## config.mk

```make
export PLATFORM = asap7
export DESIGN_NAME = conv_frame_ctrl_flat
export DESIGN_NICKNAME = d
export VERILOG_FILES = /design/src/rtl/conv_ctrl_pkg.sv /design/src/rtl/conv_frame_ctrl_if.sv /design/src/rtl/sync2.sv /design/src/rtl/conv_frame_ctrl.sv /design/src/flat_wrapper.sv
export SDC_FILE = /design/constraint.sdc
export NUM_CORES = 1
export LEC_CHECK = 0
export ABC_AREA = 1
export BUFFER_PORTS_ARGS = -buffer_cell BUFx2_ASAP7_75t_R
export CAP_MARGIN = 20
export CORE_MARGIN = 1.5
export CORE_UTILIZATION = 36
export CORNER = BC
export DETAILED_ROUTE_END_ITERATION = 6
export GPL_TIMING_DRIVEN = 0
export PLACE_DENSITY = 0.58
export SLEW_MARGIN = 20
export SYNTH_ARGS = -nofsm -noshare
export SYNTH_HDL_FRONTEND = slang
export SYNTH_SLANG_ARGS = --single-unit
```

## constraint.sdc

```tcl
# times in ps, capacitances in fF
create_clock -name iCLK -period 220 [get_ports iCLK]
set_clock_uncertainty 15 [all_clocks]
set_input_delay 33 -clock iCLK [delete_from_list [all_inputs] [get_ports iCLK]]
set_output_delay 33 -clock iCLK [all_outputs]
set_load 1 [all_outputs]
```

## src/rtl/conv_ctrl_pkg.sv

```systemverilog
// Shared types and constants for the convolution frame controller.
package conv_ctrl_pkg;

  typedef enum logic [1:0] {
    IDLE,
    ACTIVE,
    BLANK
  } frame_state_t;

  localparam logic MODE_VERT = 1'b0;
  localparam logic MODE_HORZ = 1'b1;

endpackage

```

## src/rtl/conv_frame_ctrl_if.sv

```systemverilog
// Pixel-stream, control and status bundle between the image path and conv_frame_ctrl.
interface conv_frame_ctrl_if #(
  parameter int unsigned FCNT_W = 16
);
  logic [10:0]       iX_Cont;
  logic [10:0]       iY_Cont;
  logic              iDVAL;
  logic              iSW_REQ;
  logic              iAUTO;
  logic              iPROC_VALID;
  logic              oSWITCH;
  logic              oVALID;
  logic              oSOF;
  logic              oEOF;
  logic [FCNT_W-1:0] oFRAME_CNT;
  logic              oPENDING;
  logic [21:0]       oLAST_PIX;
  logic              oFRAME_ERR;

  modport master (
    output iX_Cont, iY_Cont, iDVAL, iSW_REQ, iAUTO, iPROC_VALID,
    input  oSWITCH, oVALID, oSOF, oEOF, oFRAME_CNT, oPENDING, oLAST_PIX, oFRAME_ERR
  );

  modport slave (
    input  iX_Cont, iY_Cont, iDVAL, iSW_REQ, iAUTO, iPROC_VALID,
    output oSWITCH, oVALID, oSOF, oEOF, oFRAME_CNT, oPENDING, oLAST_PIX, oFRAME_ERR
  );
endinterface

```

## src/rtl/sync2.sv

```systemverilog
// Two-flop synchroniser for slow asynchronous board inputs.
module sync2 (
  input  logic clk_i,
  input  logic rst_i,
  input  logic d_i,
  output logic q_o
);
  logic meta_q;
  logic sync_q;

  always_ff @(posedge clk_i) begin
    if (rst_i) begin
      meta_q <= 1'b0;
      sync_q <= 1'b0;
    end else begin
      meta_q <= d_i;
      sync_q <= meta_q;
    end
  end

  assign q_o = sync_q;
endmodule

```

## src/rtl/conv_frame_ctrl.sv

```systemverilog
// Frame sequencer: frame-aligned direction switching, warm-up valid masking, frame count.
// Optional FRAME_STATS_EN adds per-frame pixel count and short/long frame flag.
module conv_frame_ctrl
  import conv_ctrl_pkg::*;
#(
  parameter int unsigned IMG_W        = 640,
  parameter int unsigned IMG_H        = 480,
  parameter int unsigned WARMUP_LINES = 2,
  parameter int unsigned WARMUP_COLS  = 2,
  parameter int unsigned FCNT_W       = 16
) (
  input logic              iCLK,
  input logic              iRST,
  conv_frame_ctrl_if.slave bus
);
  localparam logic [10:0] XLast    = 11'(IMG_W - 1);
  localparam logic [10:0] YLast    = 11'(IMG_H - 1);
  localparam logic [10:0] WarmRows = 11'(WARMUP_LINES);
  localparam logic [10:0] WarmCols = 11'(WARMUP_COLS);

  logic sw_s;
  logic auto_s;

  sync2 u_sync_sw (
    .clk_i (iCLK),
    .rst_i (iRST),
    .d_i   (bus.iSW_REQ),
    .q_o   (sw_s)
  );

  sync2 u_sync_auto (
    .clk_i (iCLK),
    .rst_i (iRST),
    .d_i   (bus.iAUTO),
    .q_o   (auto_s)
  );

  logic sof_evt;
  logic eof_evt;
  assign sof_evt = bus.iDVAL && (bus.iX_Cont == '0) && (bus.iY_Cont == '0);
  assign eof_evt = bus.iDVAL && (bus.iX_Cont == XLast) && (bus.iY_Cont == YLast);

  frame_state_t      state_q, state_d;
  logic              switch_q, switch_d;
  logic              pending_q, pending_d;
  logic              valid_q, valid_d;
  logic              sof_q, eof_q;
  logic [FCNT_W-1:0] fcnt_q, fcnt_d;
  logic [10:0]       ox_q, ox_d;
  logic [10:0]       oy_q, oy_d;

  // A SOF while ACTIVE means the EOF was missed: stay ACTIVE and start a new frame.
  always_comb begin
    state_d = state_q;
    case (state_q)
      IDLE, BLANK: if (sof_evt) state_d = ACTIVE;
      ACTIVE:      if (!sof_evt && eof_evt) state_d = BLANK;
      default:     state_d = IDLE;
    endcase
  end

  always_comb begin
    switch_d = switch_q;
    fcnt_d   = fcnt_q;
    if (sof_evt) begin
      fcnt_d = fcnt_q + FCNT_W'(1);
      if (auto_s) switch_d = (switch_q == MODE_HORZ) ? MODE_VERT : MODE_HORZ;
      else        switch_d = sw_s;
    end
    pending_d = (sw_s != switch_q) && !auto_s;
  end

  // Mask counters follow the delayed convolution output, so SOF must not clear them.
  always_comb begin
    ox_d = ox_q;
    oy_d = oy_q;
    if (bus.iPROC_VALID) begin
      if (ox_q == XLast) begin
        ox_d = '0;
        oy_d = (oy_q == YLast) ? '0 : oy_q + 11'd1;
      end else begin
        ox_d = ox_q + 11'd1;
      end
    end
    valid_d = bus.iPROC_VALID && (oy_q >= WarmRows) && (ox_q >= WarmCols) && (state_q != IDLE);
  end

  always_ff @(posedge iCLK) begin
    if (iRST) begin
      state_q   <= IDLE;
      switch_q  <= MODE_VERT;
      pending_q <= 1'b0;
      valid_q   <= 1'b0;
      sof_q     <= 1'b0;
      eof_q     <= 1'b0;
      fcnt_q    <= '0;
      ox_q      <= '0;
      oy_q      <= '0;
    end else begin
      state_q   <= state_d;
      switch_q  <= switch_d;
      pending_q <= pending_d;
      valid_q   <= valid_d;
      sof_q     <= sof_evt;
      eof_q     <= eof_evt;
      fcnt_q    <= fcnt_d;
      ox_q      <= ox_d;
      oy_q      <= oy_d;
    end
  end

  assign bus.oSWITCH    = switch_q;
  assign bus.oPENDING   = pending_q;
  assign bus.oVALID     = valid_q;
  assign bus.oSOF       = sof_q;
  assign bus.oEOF       = eof_q;
  assign bus.oFRAME_CNT = fcnt_q;

`ifdef FRAME_STATS_EN
  localparam logic [21:0] FramePix = 22'(IMG_W * IMG_H);

  logic [21:0] pix_cnt_q, pix_cnt_d;
  logic [21:0] last_pix_q, last_pix_d;
  logic        frame_err_q, frame_err_d;

  // On a missed EOF the SOF pixel belongs to the new frame; on EOF the EOF pixel is included.
  always_comb begin
    pix_cnt_d   = pix_cnt_q;
    last_pix_d  = last_pix_q;
    frame_err_d = frame_err_q;
    if (sof_evt) begin
      pix_cnt_d = 22'd1;
      if (state_q == ACTIVE) begin
        last_pix_d  = pix_cnt_q;
        frame_err_d = (pix_cnt_q != FramePix);
      end
    end else if ((state_q == ACTIVE) && bus.iDVAL) begin
      pix_cnt_d = pix_cnt_q + 22'd1;
      if (eof_evt) begin
        last_pix_d  = pix_cnt_q + 22'd1;
        frame_err_d = ((pix_cnt_q + 22'd1) != FramePix);
      end
    end
  end

  always_ff @(posedge iCLK) begin
    if (iRST) begin
      pix_cnt_q   <= '0;
      last_pix_q  <= '0;
      frame_err_q <= 1'b0;
    end else begin
      pix_cnt_q   <= pix_cnt_d;
      last_pix_q  <= last_pix_d;
      frame_err_q <= frame_err_d;
    end
  end

  assign bus.oLAST_PIX  = last_pix_q;
  assign bus.oFRAME_ERR = frame_err_q;
`else
  assign bus.oLAST_PIX  = '0;
  assign bus.oFRAME_ERR = 1'b0;
`endif

endmodule

```

## src/flat_wrapper.sv

```systemverilog
// flat-port wrapper written by rule: the top's interface ports become plain ports
module conv_frame_ctrl_flat import conv_ctrl_pkg::*;
#(
  parameter int unsigned IMG_W        = 640,
  parameter int unsigned IMG_H        = 480,
  parameter int unsigned WARMUP_LINES = 2,
  parameter int unsigned WARMUP_COLS  = 2,
  parameter int unsigned FCNT_W       = 16
)
  (iCLK, iRST, bus_iX_Cont, bus_iY_Cont, bus_iDVAL, bus_iSW_REQ, bus_iAUTO, bus_iPROC_VALID, bus_oSWITCH, bus_oVALID, bus_oSOF, bus_oEOF, bus_oFRAME_CNT, bus_oPENDING, bus_oLAST_PIX, bus_oFRAME_ERR);
  conv_frame_ctrl_if #(.FCNT_W(FCNT_W)) bus_i ();
  input logic iCLK;
  input logic iRST;
  input wire logic [$bits(bus_i.iX_Cont)-1:0] bus_iX_Cont;
  input wire logic [$bits(bus_i.iY_Cont)-1:0] bus_iY_Cont;
  input wire logic [$bits(bus_i.iDVAL)-1:0] bus_iDVAL;
  input wire logic [$bits(bus_i.iSW_REQ)-1:0] bus_iSW_REQ;
  input wire logic [$bits(bus_i.iAUTO)-1:0] bus_iAUTO;
  input wire logic [$bits(bus_i.iPROC_VALID)-1:0] bus_iPROC_VALID;
  output wire logic [$bits(bus_i.oSWITCH)-1:0] bus_oSWITCH;
  output wire logic [$bits(bus_i.oVALID)-1:0] bus_oVALID;
  output wire logic [$bits(bus_i.oSOF)-1:0] bus_oSOF;
  output wire logic [$bits(bus_i.oEOF)-1:0] bus_oEOF;
  output wire logic [$bits(bus_i.oFRAME_CNT)-1:0] bus_oFRAME_CNT;
  output wire logic [$bits(bus_i.oPENDING)-1:0] bus_oPENDING;
  output wire logic [$bits(bus_i.oLAST_PIX)-1:0] bus_oLAST_PIX;
  output wire logic [$bits(bus_i.oFRAME_ERR)-1:0] bus_oFRAME_ERR;
  assign bus_i.iX_Cont = bus_iX_Cont;
  assign bus_i.iY_Cont = bus_iY_Cont;
  assign bus_i.iDVAL = bus_iDVAL;
  assign bus_i.iSW_REQ = bus_iSW_REQ;
  assign bus_i.iAUTO = bus_iAUTO;
  assign bus_i.iPROC_VALID = bus_iPROC_VALID;
  assign bus_oSWITCH = bus_i.oSWITCH;
  assign bus_oVALID = bus_i.oVALID;
  assign bus_oSOF = bus_i.oSOF;
  assign bus_oEOF = bus_i.oEOF;
  assign bus_oFRAME_CNT = bus_i.oFRAME_CNT;
  assign bus_oPENDING = bus_i.oPENDING;
  assign bus_oLAST_PIX = bus_i.oLAST_PIX;
  assign bus_oFRAME_ERR = bus_i.oFRAME_ERR;
  conv_frame_ctrl #(.IMG_W(IMG_W), .IMG_H(IMG_H), .WARMUP_LINES(WARMUP_LINES), .WARMUP_COLS(WARMUP_COLS), .FCNT_W(FCNT_W)) u_core (.iCLK(iCLK), .iRST(iRST), .bus(bus_i));
endmodule
```

**After elaboration in Yosys (flattened, before gate mapping)**

Index checks and enable logic that the tools add are counted.

- Latch bits: 0
- Bits in read-only memories: 0
- RAM bits: 0
- Register bits: 49
- Output and inout bits: 44
- Memories: 0

- Multiply operators: 0
- Order comparisons: 2
- Bitwise gates (word level): 0
- Eq/ne operators: 9
- Reductions and logical operators: 18
- Multiplexer cells: 7
- Shift-type cells: 0
- Divide/modulo/power cells: 0
- Add/subtract/negate cells: 3

Operators by type and width:

| kind | count |
|---|---|
| $add 11x1->11 const B | 2 |
| $eq 11x10->1 const B | 2 |
| $eq 11x9->1 const B | 2 |
| $ge 11x2->1 const B | 2 |
| $logic_not 11->1 | 2 |
| $mux 11 | 2 |
| $add 16x1->16 const B | 1 |
| $logic_and 1x1->1 | 9 |
| $mux 2 | 2 |
| $ne 2x1->1 const B | 2 |
| $pmux 2 s2 | 1 |
| $reduce_and 2->1 | 2 |
| $eq 2x1->1 const B | 1 |
| $eq 2x2->1 const B | 1 |
| $logic_not 1->1 | 2 |
| $logic_not 2->1 | 1 |
| $mux 1 | 2 |
| $reduce_bool 2->1 | 1 |
| $reduce_or 2->1 | 1 |
| $ne 1x1->1 | 1 |

**Depth between registers and ports, before layout**

Gate-level depths: netlist (run 1).

- Depth after elaboration: 7
- Depth in mapped cells: 9

**Modules after synthesis**

Synthesis (run 1) repeated with hierarchy kept, for this count alone.

- Cell total of the unflattened synthesis: 392
- Area, all modules: 46.948 um^2

By module, submodules not included:

| module | seq. area each (um^2) | instances | area an instance (um^2) | cells each |
|---|---|---|---|---|
| conv_frame_ctrl | 13.122 | 1 | 44.994 | 380 |
| sync2 | 0.583 | 2 | 0.977 | 6 |

**Worst setup path before layout (run 1)**

No wires, ideal clock.

- Path type: register -> register
- Start point: reg u_core.ox_q[1]
- End point: reg u_core.oy_q[6]
- Buffers on the path: 0
- Path slack: 19.9 ps
- Stages on the path, launching flop included: 9
- Setup time: 15.3 ps
- Data required time: 189.7 ps
- Arrival time: 169.7 ps
- Period minus slack after synthesis: 200.1 ps
- Cell sequence: DFFHQNx1 > NOR2x2 > NAND3x2 > NOR2x2 > NAND2x2 > NOR2x2 > NAND2x2 > OAI21x1 > NOR2x2

- Word-level cells in the longest chain between the ends: 2

RTL lines:

| item | RTL line | RTL |
|---|---|---|
| from (decl) | conv_frame_ctrl.sv:49 | `logic [10:0] ox_q, ox_d;` |
| from (signal assigned) | conv_frame_ctrl.sv:97 | `ox_q <= '0;` |
| from (signal assigned) | conv_frame_ctrl.sv:107 | `ox_q <= ox_d;` |
| $eq 11x10->1 | conv_frame_ctrl.sv:78 | `if (ox_q == XLast) begin` |
| $reduce_and 2->1 (no line) | -- |  |
| to (signal assigned) | conv_frame_ctrl.sv:108 | `oy_q <= oy_d;` |
| to (decl) | conv_frame_ctrl.sv:50 | `logic [10:0] oy_q, oy_d;` |

No other way between the ends.
A chain may end at the register's enable or synchronous reset.

**Worst setup path in the final report (run 1)**

Same ends and word-level chain as after synthesis.

==> results.txt, run 1 <==
clock transition at the register clock pins on the worst setup and hold paths after CTS - 21 ps
critical path capture point type - flip-flop
number of vias in the routed layout - 3031
top cell type by total area after synthesis - DFFHQNx1_ASAP7_75t_R
routed wire length - 807 µm
critical-path maximum fanout - 6
average wire per cell in the routed design - 1.451 µm
Max Clock Freq - 4778 MHz
via density per instance - 5.451
num rows - 41
startpoint of the lowest-slack register-to-register path - u_core.ox_q[1]
Synth area leaders - DFFHQNx1_ASAP7_75t_R 32%, NOR2x1_ASAP7_75t_R 11%, NAND2x1_ASAP7_75t_R 9.3%
worst supply voltage drop on vdd - 0.003998 V
M3 WL - 378 µm
P&R area growth vs syn - 17.71%
multi-input logic area - 25.78 µm²
worst hold stages - 3
run status - completed
Setup Fix Bufs, Post-CTS - 0
most common library cells after synthesis - 61 x INVx1_ASAP7_75t_R, 57 x NOR2x1_ASAP7_75t_R, 49 x DFFHQNx1_ASAP7_75t_R
CTS tree - built
H-tree levels - 2
combined global-route utilization of all metal layers - 5.185%
Crit Reg-Reg Endpoint - u_core.oy_q[6]
area of all placed cells without fillers - 53.10 µm²
Pwr Density - 11090 mW/mm²
slack of the worst reg-to-reg path - 11 ps
count of antenna diodes in the layout - 0
cell count of the worst reg-to-reg path - 8
actual transition at the worst max-transition pin - 55.39 ps
number of primary I/O pins - 72
largest net degree at the start of global routing - 15
number of nets with antenna violations after detailed routing - 0
data required time of the critical path - 242 ps
Final Max Tran Viols - 0
most used flip-flop cell after synthesis - DFFHQNx1_ASAP7_75t_R
Die X - 14.19 µm
synthesized area per cell - 0.1154 µm²
arrival time of data at the critical path endpoint - 232 ps
full die area - 201.5 µm²
Sequential Area - 14.29 µm²
WS Path Type - flip-flop to flip-flop
element type at the critical path start - flip-flop
clock tree root driver cell - BUFx4_ASAP7_75t_R
number of detailed-route iterations in the first pass - 3
Final Net Count - 501
proportion of register bits with asynchronous set or reset after synthesis - 0%
M4 wirelength from detailed routing - 90 µm
post-route setup TNS - 0 ps
Worst Hold Launch - iRST
final-report hold violation count - 0
path category of the worst min-delay check - input port to flip-flop
fill cell count - 657
most used standard cell by instance count after synthesis - INVx1_ASAP7_75t_R
Sinks on Clock Net - 49
area of the mapped netlist - 45.11 µm²
cts-stage hold buffer count - 7
cell area after placement - 51.82 µm²
Warnings, synthesis - 1
final critical path time including I/O delays and setup - 209.3 ps
# setup viols final - 0
area share of the leading cell type in the synthesized netlist - 31.67%
die extent in y - 14.19 µm
#FFs+latches synth - 49
M2 wire length - 311 µm
number of buffers created by CTS - 5
Residual DRC - 0
first-iteration detailed-routing DRC count - 28
distinct cell type count after synthesis - 25
share of the clock period used by the worst path - 95.13%
portion of the post-synthesis area used by sequential elements - 31.67%
dpl hpwl - 659.4 µm
worst-case headroom to the max-slew limit - 82.69%
unrepaired setup endpoints after global routing - no
synthesized netlist cell count - 391
last weighted congestion value of the routability-driven placer - 0.5094
Starting Density - 36.46%
Port Buffer Count - 46
total gr overflow - 0
destination of the worst hold path - u_core.u_sync_auto.q_o
share of cells above drive strength 1 - 29.75%
buffer levels on the longest clock path - 2
vias in the first global route - 2984
dpl cells - 541
non-filler instance count after layout - 556
insertion delay of the later-clocked pin in the worst-skew pair - 45 ps
Maximum Capacitance Violations - 0
first-pass GRT wire length - 1.356 mm
total core area - 123.7 µm²
number of instances resized during post-cts repair - 0
Leak - 31.20 nW
[worst max-delay path, stage by stage (launching register included)]
cell and delay [ps]:
DFFHQNx1_ASAP7_75t_R 51, NOR2x2_ASAP7_75t_R 20, NAND3x2_ASAP7_75t_R 24, NOR2x2_ASAP7_75t_R 14
NAND2x2_ASAP7_75t_R 15, NOR2x2_ASAP7_75t_R 20, NAND2x2_ASAP7_75t_R 19, OAI21x1_ASAP7_75t_R 14
NOR2x2_ASAP7_75t_R 8
[power by group]
part	switching, mW	leakage (nW)	internal [mW]	total, mW
Sequential	0.00244	8.06	0.336	0.338
Clock	0.115	0.560	0.0742	0.189
Combinational	0.0324	22.6	0.0291	0.0616
Total	0.150	31.2	0.439	0.589
[kinds of logic (layout without fill, tap and decap cells)]
family          Yosys count  after routing  share of synthesized area (%)
compound gates           61             61                          15.06
xor+xnor                  7              7                          2.489
buf+inv                  92            153                          11.09
flops                    49             49                          31.67
other cells               1             23                        0.09696
simple gates            181            181                          39.59
[through the flow]
step | power, mW | util, % | hold slack (ps) | setup WS (ps)
floorplan | 0.3934 | - | 17.84 | 19.94
finish | 0.5887 | 42.91 | 3.280 | 10.71
detailed placement | 0.4105 | 41.88 | 18.37 | 7.851
global route | 0.6064 | 42.91 | 3.258 | 1.050
global placement | 0.4100 | 41.88 | 18.00 | 8.449
CTS | 0.5926 | 42.91 | 2.420 | 10.17
[cell type report]
type | count | area share (%)
multi-input cells | 249 | 48.54
flip-flops and latches | 49 | 26.91
repair buffers | 53 | 7.276
inverters | 61 | 5.025
well taps | 82 | 4.503
plain buffers | 31 | 4.393
tie cells | 23 | 1.895
clock buffers | 7 | 1.318
clock inverters | 1 | 0.1373
[sequential cells by signal (all words and copies together) (netlist names)]
signal and flops:
u_core.bus.oFRAME_CNT 16, u_core.ox_q 11, u_core.oy_q 11, u_core.state_q 2
u_core.bus.oEOF 1, u_core.bus.oPENDING 1, u_core.bus.oSOF 1, u_core.bus.oSWITCH 1
u_core.bus.oVALID 1, u_core.u_sync_auto.meta_q 1, u_core.u_sync_auto.q_o 1, u_core.u_sync_sw.meta_q 1
u_core.u_sync_sw.q_o 1
[routing by layer]
layer	vias to the layer above	track usage, %	part of all wire [%]
M1	1338	-	-
M2	1541	10.42	39
M3	115	10.16	47
M4	37	3.391	11
M5	0	1.488	3.3
M6	0	0	0
M7	-	0	0
[how the worst max path moves through the flow]
stage                         from              to  slack, ps  depth (start not counted)
detailed placement  u_core.ox_q[1]  u_core.oy_q[6]          8                          8
finish              u_core.ox_q[1]  u_core.oy_q[6]         11                          8
floorplan           u_core.ox_q[1]  u_core.oy_q[6]         20                          8
global route        u_core.ox_q[1]  u_core.oy_q[6]          1                          8
CTS                 u_core.ox_q[1]  u_core.oy_q[6]         10                          8
global placement    u_core.ox_q[1]  u_core.oy_q[6]          8                          8
[placed cells by master, fill, tap and decap left out, types with 5 or more instances in the layout]
cell type	n
TIELOx1_ASAP7_75t_R	23
NAND3x1_ASAP7_75t_R	6
AOI21x1_ASAP7_75t_R	23
DFFHQNx1_ASAP7_75t_R	49
BUFx4_ASAP7_75t_R	5
AND3x1_ASAP7_75t_R	16
NOR2x2_ASAP7_75t_R	9
BUFx2_ASAP7_75t_R	84
INVx1_ASAP7_75t_R	61
AO21x1_ASAP7_75t_R	9
AND4x1_ASAP7_75t_R	11
NAND2x2_ASAP7_75t_R	5
OAI21x1_ASAP7_75t_R	23
AND2x2_ASAP7_75t_R	16
NAND2x1_ASAP7_75t_R	48
NOR2x1_ASAP7_75t_R	57
XOR2x2_ASAP7_75t_R	7
(Power assumes the default switching activity.)
==> inputs of run 2 (changes only) <==
--- a/config.mk
+++ b/config.mk
@@ -11,9 +11,11 @@
 export CORE_MARGIN = 1.5
 export CORE_UTILIZATION = 36
 export CORNER = BC
+export CTS_CLUSTER_SIZE = 12
 export DETAILED_ROUTE_END_ITERATION = 6
 export GPL_TIMING_DRIVEN = 0
 export PLACE_DENSITY = 0.58
+export RECOVER_POWER = 100
 export SLEW_MARGIN = 20
 export SYNTH_ARGS = -nofsm -noshare
 export SYNTH_HDL_FRONTEND = slang
==> results.txt, run 2 (synthesis results as in run 1) <==
# setup viols final - 0
first-pass GRT wire length - 1.356 mm
number of flip-flops in the largest register - 16
unrepaired setup endpoints after global routing - no
combined global-route utilization of all metal layers - 5.185%
post-route setup TNS - 0 ps
vias in the first global route - 2984
Residual DRC - 0
worst supply voltage drop on vdd - 0.004011 V
first-iteration detailed-routing DRC count - 28
routed wire length - 808 µm
Die X - 14.19 µm
critical-path maximum fanout - 6
M3 WL - 378 µm
number of buffers created by CTS - 5
cell count of the worst reg-to-reg path - 8
M4 wirelength from detailed routing - 90 µm
full die area - 201.5 µm²
Final Net Count - 501
Port Buffer Count - 46
actual transition at the worst max-transition pin - 83.87 ps
clock transition at the register clock pins on the worst setup and hold paths after CTS - 21 ps
Pwr Density - 11130 mW/mm²
arrival time of data at the critical path endpoint - 232 ps
Setup Fix Bufs, Post-CTS - 0
non-filler instance count after layout - 556
WS Path Type - flip-flop to flip-flop
data required time of the critical path - 242 ps
total gr overflow - 0
share of the clock period used by the worst path - 95.15%
worst hold stages - 3
count of antenna diodes in the layout - 0
critical path capture point type - flip-flop
element type at the critical path start - flip-flop
largest net degree at the start of global routing - 15
M2 wire length - 312 µm
P&R area growth vs syn - 17.32%
dpl cells - 541
Leak - 31.05 nW
last weighted congestion value of the routability-driven placer - 0.5094
number of primary I/O pins - 72
via density per instance - 5.448
CTS tree - built
H-tree levels - 2
number of detailed-route iterations in the first pass - 3
final-report hold violation count - 0
num rows - 41
average wire per cell in the routed design - 1.453 µm
Maximum Capacitance Violations - 0
worst-case headroom to the max-slew limit - 73.79%
Max Clock Freq - 4777 MHz
path category of the worst min-delay check - input port to flip-flop
run status - completed
clock tree root driver cell - BUFx4_ASAP7_75t_R
highest-count cells in the layout ignoring fill and taps - 84 x BUFx2_ASAP7_75t_R, 61 x INVx1_ASAP7_75t_R, 58 x NOR2x1_ASAP7_75t_R, 50 x NAND2x1_ASAP7_75t_R, 49 x DFFHQNx1_ASAP7_75t_R
final critical path time including I/O delays and setup - 209.3 ps
total core area - 123.7 µm²
number of vias in the routed layout - 3029
insertion delay of the later-clocked pin in the worst-skew pair - 45 ps
dpl hpwl - 659.4 µm
share of cells above drive strength 1 - 29.11%
Sinks on Clock Net - 49
Final Max Tran Viols - 0
buffer levels on the longest clock path - 2
most common library cell in the layout ignoring fill and taps - BUFx2_ASAP7_75t_R
die extent in y - 14.19 µm
number of nets with antenna violations after detailed routing - 0
Starting Density - 36.46%
## run 2: cell types whose count changed in the layout (fill, tap and decap cells not counted)
cell	delta
NOR2x1_ASAP7_75t_R	+1
NOR2x2_ASAP7_75t_R	-1
NAND2x2_ASAP7_75t_R	-2
NAND2x1_ASAP7_75t_R	+2
## run 2: area by class of cell
| cell class | instances | area, µm² |
|---|---|---|
| plain buffers | 31 | 2.333 |
| clock buffers | 7 | 0.6998 |
| clock inverters | 1 | 0.07290 |
| fillers | 659 | 70.82 |
| inverters | 61 | 2.668 |
| multi-input cells | 249 | 25.60 |
| flip-flops and latches | 49 | 14.29 |
| well taps | 82 | 2.391 |
| tie cells | 23 | 1.006 |
| repair buffers | 53 | 3.864 |
## run 2: through the flow
stage	worst slack [ps]	util [%]	total power [mW]	instance area, µm²	hold WS (ps)
final	10.66	42.77	0.5889	52.93	2.999
after detailed placement	7.851	41.88	0.4105	51.82	18.37
after global placement	8.449	41.88	0.4100	51.82	18.00
after floorplan	19.94	-	0.3934	46.07	17.84
after CTS	10.17	42.91	0.5926	53.10	2.420
after global routing	1.050	42.77	0.6064	52.93	3.258
## run 2: repair_timing
| item | in CTS | in global routing |
|---|---|---|
| resized for setup | 0 | 0 |
| hold buffers | 7 | 0 |
| hold endpoints to repair | 9 | 0 |
## run 2: path summary, 6_finish.rpt
| path | start | endpoint | slack (ps) |
|---|---|---|---|
| min reg2reg | u_core.u_sync_auto.meta_q | u_core.u_sync_auto.q_o | 18 |
| max reg2reg | u_core.ox_q[1] | u_core.oy_q[6] | 11 |
| min | iRST | u_core.u_sync_auto.q_o | 3 |
| max | u_core.ox_q[1] | u_core.oy_q[6] | 11 |
## run 2: power by group
part	internal [mW]	switching, mW	total [mW]
clock network	0.0742	0.115	0.189
registers	0.336	0.00244	0.338
logic	0.0291	0.0324	0.0615
total	0.439	0.150	0.589
## run 2: layer usage
layer | up-vias | global-route usage, % | share of wire, %
M1 | 1338 | - | -
M2 | 1537 | 10.42 | 39
M3 | 117 | 10.16 | 47
M4 | 37 | 3.391 | 11
M5 | 0 | 1.488 | 3.3
M6 | 0 | 0 | 0
M7 | - | 0 | 0
## run 2: worst max-delay path, cell delays in order, from the launching register on
cell	delay [ps]
DFFHQNx1_ASAP7_75t_R	51
NOR2x2_ASAP7_75t_R	20
NAND3x2_ASAP7_75t_R	24
NOR2x2_ASAP7_75t_R	14
NAND2x2_ASAP7_75t_R	15
NOR2x2_ASAP7_75t_R	20
NAND2x2_ASAP7_75t_R	19
OAI21x1_ASAP7_75t_R	14
NOR2x2_ASAP7_75t_R	8
==> inputs of run 3 (changes only) <==
--- a/config.mk
+++ b/config.mk
@@ -8,13 +8,15 @@
 export ABC_AREA = 1
 export BUFFER_PORTS_ARGS = -buffer_cell BUFx2_ASAP7_75t_R
 export CAP_MARGIN = 20
+export CELL_PAD_IN_SITES_DETAIL_PLACEMENT = 1
+export CELL_PAD_IN_SITES_GLOBAL_PLACEMENT = 1
 export CORE_MARGIN = 1.5
 export CORE_UTILIZATION = 36
 export CORNER = BC
 export CTS_CLUSTER_SIZE = 12
 export DETAILED_ROUTE_END_ITERATION = 6
 export GPL_TIMING_DRIVEN = 0
-export PLACE_DENSITY = 0.58
+export PLACE_DENSITY = 0.71
 export RECOVER_POWER = 100
 export SLEW_MARGIN = 20
 export SYNTH_ARGS = -nofsm -noshare
==> results.txt, run 3 (synthesis results as in run 1) <==
run status - completed
clock transition at the register clock pins on the worst setup and hold paths after CTS - 24 ps
buffer levels on the longest clock path - 2
final-report hold violation count - 0
number of flip-flops in the largest register - 16
via density per instance - 5.514
buffers plus inverters on the worst setup path - 0
unrepaired setup endpoints after global routing - no
Final Net Count - 501
Largest stage delay, worst path - 52 ps
actual transition at the worst max-transition pin - 86.25 ps
worst supply voltage drop on vdd - 0.004560 V
average wire per cell in the routed design - 1.534 µm
num rows - 41
startpoint of the lowest-slack register-to-register path - u_core.ox_q[1]
Switching Power - 0.1583 mW
dpl hpwl - 720.8 µm
Starting Density - 36.46%
arrival time of data at the critical path endpoint - 234 ps
# setup viols final - 0
count of antenna diodes in the layout - 0
largest net degree at the start of global routing - 17
Leak - 31.52 nW
critical path's top delay family - simple AND/OR/NAND/NOR gates
multi-input logic area - 25.66 µm²
share of power burned in the clock network - 38.0%
Die X - 14.19 µm
number of vias in the routed layout - 3066
CTS tree - built
number of primary I/O pins - 72
Maximum Capacitance Violations - 0
last weighted congestion value of the routability-driven placer - 0.5081
path category of the worst min-delay check - input port to flip-flop
WS Path Type - flip-flop to flip-flop
Critical Path Slowest Stage Cell - DFFHQNx1_ASAP7_75t_R
share of cells above drive strength 1 - 29.32%
number of nets with antenna violations after detailed routing - 0
Max Clock Freq - 4703 MHz
P&R area growth vs syn - 18.23%
critical-path maximum fanout - 6
clock tree root driver cell - BUFx4_ASAP7_75t_R
total gr overflow - 0
Pwr Density - 12090 mW/mm²
Sinks on Clock Net - 49
final critical path time including I/O delays and setup - 212.6 ps
die extent in y - 14.19 µm
first-pass GRT wire length - 1.415 mm
first-iteration detailed-routing DRC count - 15
M4 wirelength from detailed routing - 63 µm
worst-case headroom to the max-slew limit - 73.05%
M2 wire length - 324 µm
combined global-route utilization of all metal layers - 5.342%
highest-count cells in the layout ignoring fill and taps - 83 x BUFx2_ASAP7_75t_R, 61 x INVx1_ASAP7_75t_R, 58 x NOR2x1_ASAP7_75t_R, 49 x NAND2x1_ASAP7_75t_R, 49 x DFFHQNx1_ASAP7_75t_R
Residual DRC - 0
Port Buffer Count - 46
worst setup margin - 7.356 ps
critical path capture point type - flip-flop
data required time of the critical path - 242 ps
Worst setup startpoint - u_core.ox_q[1]
insertion delay of the later-clocked pin in the worst-skew pair - 45 ps
total core area - 123.7 µm²
internal cell power - 0.4863 mW
fraction of power consumed by sequential logic - 52.5%
number of buffers created by CTS - 5
Worst Hold Launch - iRST
pre-CTS WS - 6.050 ps
Sequential Area - 14.29 µm²
Final Max Tran Viols - 0
vias in the first global route - 3293
worst path cell trace - NOR2x2 -> NAND3x2 -> NOR2x2 -> NAND2x2 -> NOR2x2 -> NAND2x2 -> OAI21x1 -> NOR2x2
H-tree levels - 2
fill cell count - 862
post-route setup TNS - 0 ps
M3 WL - 420 µm
power share of the combinational group - 9.6%
routed wire length - 853 µm
cell mode on critical path - NOR2x2_ASAP7_75t_R
share of the clock period used by the worst path - 96.66%
number of detailed-route iterations in the first pass - 2
switching portion of total power - 24.55%
core occupancy in the finished layout - 43.10%
element type at the critical path start - flip-flop
Total Power Consumption - 0.6446 mW
full die area - 201.5 µm²
most common library cell in the layout ignoring fill and taps - BUFx2_ASAP7_75t_R
## run 3: changes by cell type in the layout (fill, tap and decap cells not counted), sizes merged
cell and change:
BUF -1, INV +1
## run 3: power by group through the flow
stage	Clock (mW)	Combinational (mW)	Sequential, mW
after floorplan	0	0.0417	0.352
after global placement	0	0.0580	0.352
after detailed placement	0	0.0590	0.352
after CTS	0.248	0.0618	0.338
after global routing	0.256	0.0658	0.338
final	0.245	0.0618	0.338
## run 3: area by class of cell
type / instances / share of cell area, %
Sequential cell: 49 / 26.79
Clock buffer: 6 / 1.777
Buffer: 31 / 4.374
Multi-Input combinational cell: 249 / 48.11
Clock inverter: 2 / 0.3280
Tap cell: 82 / 4.483
Timing Repair Buffer: 53 / 7.244
Tie cell: 23 / 1.886
Inverter: 61 / 5.003
## run 3: timing repair
action	CTS	global route
hold buffers	7	0
setup buffers	0	0
setup endpoints to repair	0	1
gates resized for setup	0	1
hold endpoints to repair	9	0
## run 3: final timing paths
path	slack, ps	to	cells after the start
min reg2reg	19	u_core.u_sync_sw.q_o	1
max	7	u_core.oy_q[6]	8
min	2	u_core.u_sync_sw.q_o	3
max reg2reg	7	u_core.oy_q[6]	8
## run 3: metrics by stage
| step | hold slack (ps) | cell area, µm² | cells |
|---|---|---|---|
| 2_1_floorplan | 17.84 | 46.07 | 413 |
| 6_report | 1.876 | 53.33 | 556 |
| 4_1_cts | 2.902 | 53.45 | 556 |
| 3_5_place_dp | 18.46 | 51.82 | 541 |
| 5_1_grt | 2.911 | 53.33 | 556 |
| 3_3_place_gp | 17.92 | 51.82 | 541 |
## run 3: tightest hold or removal path: cells and delay by family
| kind | cells | cell delay [ps] |
|---|---|---|
| buffers and inverters | 2 | 31 |
| and+or+nand+nor | 1 | 9 |
## run 3: layer usage
layer | vias to the layer above | global-route usage, % | share of wire [%]
M3 | 103 | 11.29 | 49
M5 | 0 | 1.901 | 5.0
M4 | 50 | 2.494 | 7.4
M2 | 1575 | 10.34 | 38
M1 | 1338 | - | -
M7 | - | 0 | 0
M6 | 0 | 0 | 0
